**src/rtl/product_accumulator.sv**
```systemverilog
// Sums a programmed number of signed products into a wider signed accumulator
// and hands one result per job downstream, flagging any overflow seen in the job.
module product_accumulator #(
    parameter int PROD_W   = 16,
    parameter int ACC_W    = 24,
    parameter int LEN_W    = 8,
    parameter bit SATURATE = 1'b1
) (
    input  logic              clk,
    input  logic              rst_n,
    input  logic              start,
    input  logic [LEN_W-1:0]  len,
    input  logic              prod_valid,
    input  logic [PROD_W-1:0] prod_data,
    output logic              prod_ready,
    output logic              acc_valid,
    output logic [ACC_W-1:0]  acc_data,
    output logic              acc_ovf,
    input  logic              acc_ready,
    output logic              busy
);

    typedef enum logic [1:0] {
        S_IDLE,
        S_ACCUM,
        S_DONE
    } state_t;

    localparam int EXT_W = ACC_W + 1 - PROD_W;
    localparam logic [ACC_W-1:0] ACC_MAX = {1'b0, {(ACC_W-1){1'b1}}};
    localparam logic [ACC_W-1:0] ACC_MIN = {1'b1, {(ACC_W-1){1'b0}}};

    state_t             state_q, state_d;
    logic [LEN_W-1:0]   count_q, count_d;
    logic [ACC_W-1:0]   acc_q,   acc_d;
    logic               ovf_q,   ovf_d;

    logic [ACC_W:0]     sum;
    logic               sum_ovf;
    logic [ACC_W-1:0]   sum_fit;

    // One guard bit above the accumulator: overflow shows as the top two bits disagreeing.
    assign sum     = {acc_q[ACC_W-1], acc_q} + {{EXT_W{prod_data[PROD_W-1]}}, prod_data};
    assign sum_ovf = sum[ACC_W] ^ sum[ACC_W-1];

    always_comb begin
        sum_fit = sum[ACC_W-1:0];
        if (SATURATE && sum_ovf) begin
            sum_fit = sum[ACC_W] ? ACC_MIN : ACC_MAX;
        end
    end

    always_ff @(posedge clk) begin
        if (!rst_n) begin
            state_q <= S_IDLE;
            count_q <= '0;
            acc_q   <= '0;
            ovf_q   <= 1'b0;
        end else begin
            state_q <= state_d;
            count_q <= count_d;
            acc_q   <= acc_d;
            ovf_q   <= ovf_d;
        end
    end

    always_comb begin
        state_d = state_q;
        count_d = count_q;
        acc_d   = acc_q;
        ovf_d   = ovf_q;
        case (state_q)
            S_IDLE: begin
                if (start) begin
                    acc_d   = '0;
                    ovf_d   = 1'b0;
                    count_d = len;
                    state_d = (len != '0) ? S_ACCUM : S_DONE;
                end
            end
            S_ACCUM: begin
                if (prod_valid && prod_ready) begin
                    acc_d   = sum_fit;
                    ovf_d   = ovf_q | sum_ovf;
                    count_d = count_q - LEN_W'(1);
                    if (count_q == LEN_W'(1)) begin
                        state_d = S_DONE;
                    end
                end
            end
            S_DONE: begin
                if (acc_ready) begin
                    state_d = S_IDLE;
                end
            end
            default: state_d = S_IDLE;
        endcase
    end

    always_comb begin
        prod_ready = (state_q == S_ACCUM);
        acc_valid  = (state_q == S_DONE);
        busy       = (state_q != S_IDLE);
        acc_data   = acc_q;
        acc_ovf    = ovf_q;
    end

endmodule
```
**config.mk**
```make
export PLATFORM = ihp-sg13g2
export DESIGN_NAME = product_accumulator
export DESIGN_NICKNAME = d
export VERILOG_FILES = /design/src/rtl/product_accumulator.sv
export SDC_FILE = /design/constraint.sdc
export NUM_CORES = 1
export LEC_CHECK = 0
export BUFFER_PORTS_ARGS = -buffer_cell sg13g2_buf_2
export CAP_MARGIN = 0
export CORE_UTILIZATION = 35
export DETAILED_ROUTE_END_ITERATION = 6
export PLACE_DENSITY = 0.61
export SETUP_SLACK_MARGIN = 0.1
export SYNTH_ARGS = -nofsm -noshare
export SYNTH_HDL_FRONTEND = slang
export SYNTH_SLANG_ARGS = --single-unit
```
**constraint.sdc**
```tcl
create_clock -name clk -period 1.9 [get_ports clk]
set_input_delay 0.285 -clock clk [delete_from_list [all_inputs] [get_ports clk]]
set_output_delay 0.285 -clock clk [all_outputs]
set_load 0.005 [all_outputs]
```
==> results of run 1 <==
-- cells in the mapped netlist (2+ instances only) --
| master | count |
|---|---|
| a21o_1 | 6 |
| a21oi_1 | 41 |
| a221oi_1 | 19 |
| a22oi_1 | 14 |
| and2_1 | 13 |
| and3_1 | 2 |
| and4_1 | 3 |
| buf_1 | 29 |
| buf_2 | 5 |
| buf_4 | 2 |
| dfrbpq_1 | 35 |
| inv_1 | 27 |
| mux2_1 | 7 |
| nand2_1 | 38 |
| nand2_2 | 2 |
| nand2b_1 | 10 |
| nand3_1 | 12 |
| nand4_1 | 5 |
| nor2_1 | 43 |
| nor2_2 | 3 |
| nor2b_1 | 12 |
| nor3_1 | 24 |
| nor4_1 | 6 |
| o21ai_1 | 46 |
| or2_1 | 9 |
| or3_1 | 5 |
| or4_1 | 5 |
| xnor2_1 | 20 |
| xor2_1 | 5 |
-- worst paths after layout --
kind	from	end	slack (ps)	cells past startpoint
worst max-delay path	acc_data[2]	acc_data[20]	90	10
worst min-delay path	rst_n	state_q[0]	240	3
worst max register to register	acc_data[2]	acc_data[20]	90	10
worst min register to register	count_q[7]	count_q[7]	320	2
-- state kept, by name, summed over array words and instances, names as in the netlist --
register  cells
state_q       2
acc_ovf       1
count_q       8
acc_data     24
-- cells by family after synthesis --
kind of cell	count (synthesis)
buffers and inverters	63
and+or+nand+nor	194
muxes	7
other	1
xor gates and xnor gates	25
AOI/OAI and AO/OA	126
DFF	35
-- final cells by class --
type                            instances  area, µm²
Sequential cell                        35       1720
Fill cell                            1038       8910
Clock buffer                            9        131
Timing Repair Buffer                  122       1030
Tie cell                               35        254
Inverter                               27        147
Clock inverter                          5       27.2
Multi-Input combinational cell        352       3580
-- worst register-to-register path, stage by stage, from the launching register on --
cell and delay (ps):
dfrbpq_2 220, nor2_1 100, nor3_2 50, a221oi_1 180, or4_1 200, buf_1 100
a21oi_1 50, or4_1 300, a221oi_1 190, a221oi_1 120, a221oi_1 160
-- what timing repair did --
action	4_1_cts	5_1_grt
pin swaps	3	26
setup endpoints to repair	2	25
setup buffers	5	16
gates resized for setup	3	23
-- through the flow --
step | std cells | hold WS (ps) | util [%]
after global routing | 585 | 232 | 43.6
after global placement | 550 | 310 | 41.0
after CTS | 569 | 234 | 42.3
after detailed placement | 550 | 316 | 41.0
final | 585 | 241 | 43.6
after floorplan | 485 | 289 | -
-- power by group --
part           switching (mW)  internal, mW
Combinational           0.397         0.282
Clock                   0.213         0.182
Sequential             0.0638          1.11
-- per-layer routing --
layer | routed length, µm | part of all wire [%] | GRT usage (%) | up-vias
Metal2 | 7190 | 53 | 17.5 | 1631
Metal1 | - | - | - | 1836
Metal5 | 6 | 0.044 | 0 | -
Metal3 | 6020 | 44 | 11.4 | 103
Metal4 | 437 | 3.2 | 0.138 | 4
==> reports/results.txt, run 1 <==
status: finished clean
gr ovfl total: 0
Die X: 162 µm
dpl hpwl: 10800 µm
total power after layout: 2.25 mW
CP Class: flop to flop
Syn. warnings: 1
cell family with most CP delay: compound AO/OA/AOI/OAI gates
die area: 0.0263 mm²
post-synthesis cell area: 0.00566 mm²
clock-pin transition on the worst setup and hold timing paths: 40 ps
synthesized flop and latch total: 35
hold crit path type: primary input to flop
CP max FO: 7
Worst EP required: 1990 ps
# rows: 33
critical path endpoint category: flop
Peak VDD IR: 7.18 mV
number of DRC markers in iteration 0: 268
Final Setup Violations: 0
setup_tns: 0 ps
crit path time final: 1810 ps
LEAKAGE: 576 nW
synth top area cells: dfrbpq_1 (30%), o21ai_1 (7.4%), a21oi_1 (6.6%)
fmax: 0.551 GHz
P&R area growth vs syn: 21.9%
CORE AREA: 0.0158 mm²
Root Driver: buf_4
drt total wl: 13700 µm
Worst Tran Pin Value: 292 ps
area leader, netlist: dfrbpq_1
Most common cell on crit path: a221oi_1
largest family of logic cells by synthesized area: simple AND/OR/NAND/NOR gates
mux contribution to synthesized area: 2.24%
clock tree sinks: 35
commonest non-fill, non-tap cell in the layout: buf_2
first-pass GRT wire length: 21600 µm
vias in the first global route: 3465
Max Cap Violations: 0
Worst slew margin: 88.4%
commonest non-fill, non-tap cells in the layout: buf_2 (68), buf_1 (52), o21ai_1 (46), nor2_1 (40)
final antenna-violating net count: 0
TritonCTS Buffers: 9
Hold-fix buffers, CTS: 0
Via density: 6.11
Skew-Pair Late Insertion Delay: 240 ps
post-synthesis xor/xnor area fraction: 6.41%
largest net degree at the start of global routing: 9
Synth Flop Type: dfrbpq_1
Unique masters post-synth: 32
Final Hold Vio Count: 0
Non-Filler Cell Area, Final: 0.00690 mm²
initial core utilization: 35.8%
max-fanout violation count: 0
die height: 162 µm
Post-Place Setup Slack: -43.9 ps
WL per Instance: 23.3 µm
clk_skew: 10.2 ps
Worst Setup Start Kind: flop
Yosys top cell area share: 30.3%
Ant. Diodes: 0
initial antenna violation count: 0
Compound-Gate Fraction of Synth Area: 22.9%
register area share after synthesis: 30.3%
Final period util: 95.4%
layout cell share with drive strength beyond 1: 17.6%
Slew Limit Fails: 0
via count: 3574
IO Pins: 57
RSZ-0062 raised after global routing: true
nets@finish: 611
Area after DPL: 0.00648 mm²
maximum clock insertion buffer count: 2
simple-gate portion of the synthesized area: 30.4%
DR pass1 iterations: 5
Mean Syn Cell Area: 12.5 µm²
tapcells inserted: 0
total number of H-tree levels: 3
final worst-path setup slack: 86.5 ps
GRT Util Overall: 7.07%
critical path's largest stage delay: 300 ps
Port Buffer Count: 56
Worst Path Arrival: 1900 ps
Residual DRC: 0
CP bufs+invs: 1
CP Cell Sequence: nor2_1 > nor3_2 > a221oi_1 > or4_1 > buf_1 > a21oi_1 > or4_1 > a221oi_1 > a221oi_1 > a221oi_1
PwrDens: 326 mW/mm²
CTS tree: done
cell count after synthesis: 451
routability-driven placement congestion ratio: 0.500
Crit-path slowest cell: or4_1
Power figures use the tool's default switching activity.
==> inputs of run 2 (changes only) <==
- CTS_CLUSTER_DIAMETER: unset -> 40
- GPL_TIMING_DRIVEN: unset -> 0
==> run 2 against run 1 <==
The run now ends with setup timing unresolved. Non-clock buffer count is 54 higher. Sequential share of layout area is 2.6 points lower. Die area stayed put. Routed wire length is 13% higher. Critical path type unchanged. Critical endpoint is now acc_data[11]. Largest power group unchanged. Highest routed layer is now Metal4.
==> reports/results.txt, run 2 (synthesis gave the netlist of run 1 again) <==
Peak VDD IR: 4.57 mV
critical path endpoint category: flop
GRT Util Overall: 7.80%
Crit path depth: 15
final core utilization: 48.8%
drt total wl: 15400 µm
layout cell share with drive strength beyond 1: 22.1%
Worst R2R Path Depth: 15
total power after layout: 2.37 mW
vias in the first global route: 3711
cell count after placement: 560
gr ovfl total: 0
P&R area growth vs syn: 36.2%
Crit-path slowest cell: or4_1
final std cells w/o fill: 639
commonest non-fill, non-tap cells in the layout: buf_1 (90), buf_2 (70), o21ai_1 (46), nor2_1 (37), nand2_1 (36)
die height: 162 µm
Reg2Reg Launch Point: acc_data[0]
Most common cell on crit path: buf_2
CORE AREA: 0.0158 mm²
CP Class: flop to flop
# rows: 33
LEAKAGE: 540 nW
PwrDens: 308 mW/mm²
Hold-fix buffers, CTS: 0
maximum clock insertion buffer count: 2
Worst Path Arrival: 2010 ps
CP Cell Sequence: nand2_2 > o21ai_1 > a221oi_1 > buf_2 > or4_1 > buf_8 > a221oi_1 > buf_2 > nor2_2 > o21ai_1 > buf_2 > buf_2 > buf_8 > nor3_2 > nor3_2
Final Setup Violations: 1
commonest non-fill, non-tap cell in the layout: buf_1
fmax: 0.526 GHz
Hold WS: 247 ps
final antenna-violating net count: 0
Via density: 5.98
die area: 0.0263 mm²
crit path time final: 1900 ps
Final Hold Vio Count: 0
Skew-Pair Late Insertion Delay: 230 ps
largest net degree at the start of global routing: 9
Worst Tran Pin Value: 284 ps
Final period util: 100%
Worst EP required: 2010 ps
Port Buffer Count: 54
clock-pin transition on the worst setup and hold timing paths: 50 ps
RSZ-0062 raised after global routing: true
cell family with most CP delay: buffers and inverters
number of DRC markers in iteration 0: 259
CP Capture Point: acc_data[11]
clock tree sinks: 35
IO Pins: 57
capturing point of the worst reg2reg path: acc_data[11]
Largest register FFs: 24
hold crit path type: primary input to flop
tapcells inserted: 0
clk_skew: 7.50 ps
WL per Instance: 24.2 µm
Residual DRC: 0
Ant. Diodes: 0
routability-driven placement congestion ratio: 0.500
initial core utilization: 35.8%
CP max FO: 6
final worst-path setup slack: -2.60 ps
Slew Limit Fails: 0
DR pass1 iterations: 5
failing checks: setup timing
dpl hpwl: 11200 µm
total number of H-tree levels: 3
initial antenna violation count: 0
max-fanout violation count: 0
CP bufs+invs: 6
Worst slew margin: 88.7%
Reg2Reg Setup Slack: -3 ps
Critical path origin: acc_data[0]
Root Driver: buf_4
via count: 3819
critical path's largest stage delay: 230 ps
Worst Setup Start Kind: flop
CTS tree: done
TritonCTS Buffers: 9
first-pass GRT wire length: 23600 µm
nets@finish: 665
Die X: 162 µm
Max Cap Violations: 0
status: finished, violations left
==> run 2: changes by cell type in the layout (fill, tap and decap cells not counted), moves of 3 or more <==
cell,delta
a21oi_1,-6
a21oi_2,+6
buf_1,+38
buf_16,+3
buf_8,+11
dfrbpq_1,-3
dfrbpq_2,+3
nor2_1,-3
nor2_2,+3
nor3_1,-6
nor3_2,+6
==> run 2: worst reg2reg max path, stage by stage (launching register included) <==
cell and delay (ps):
dfrbpq_2 200, nand2_2 50, o21ai_1 130, a221oi_1 100, buf_2 100, or4_1 230
buf_8 100, a221oi_1 140, buf_2 140, nor2_2 60, o21ai_1 100, buf_2 140
buf_2 100, buf_8 70, nor3_2 40, nor3_2 80
==> run 2: routing by layer <==
metal	wire length, µm	share of wire [%]	track usage, %	up-vias
Metal3	6580	43	12.2	151
Metal5	0	0	0	-
Metal4	960	6.2	0.397	0
Metal1	-	-	-	1946
Metal2	7900	51	19.5	1722
==> run 2: what timing repair did <==
| item | 4_1_cts | 5_1_grt |
|---|---|---|
| setup endpoints to repair | 25 | 27 |
| gates resized for setup | 38 | 43 |
| setup buffers | 30 | 35 |
| endpoints found under the hold margin | 0 | 0 |
| pin swaps | 24 | 59 |
==> run 2: power by group <==
part           total (mW)  internal [mW]  switching [mW]
logic               0.833          0.369           0.464
clock network       0.378          0.182           0.196
registers            1.16           1.11          0.0487
==> run 2: how the worst min path moves through the flow <==
stage	startpoint	slack [ps]	to	cells after the start
after floorplan	acc_ovf	290	acc_ovf	2
after global placement	acc_ovf	310	acc_ovf	2
after detailed placement	count_q[7]	310	count_q[7]	2
after CTS	len[0]	240	count_q[0]	3
after global routing	len[0]	220	count_q[0]	3
final	len[0]	250	count_q[0]	3
==> run 2: stage by stage <==
step	area [µm²]	worst slack, ps	TNS, ps
floorplan	5930	87.7	0
global placement	6420	-293	-4970
detailed placement	6580	-435	-7450
CTS	7170	75.7	0
global route	7710	-121	-1180
finish	7710	-2.60	-2.60
==> run 2: area by class of cell <==
class | instances | area, µm²
timing repair buffer | 140 | 1300
tie | 35 | 254
fill | 992 | 8100
clock inverter | 5 | 27.2
clock buffer | 9 | 131
multi-input combinational | 352 | 3700
inverter | 27 | 147
buffer | 36 | 426
sequential | 35 | 1730
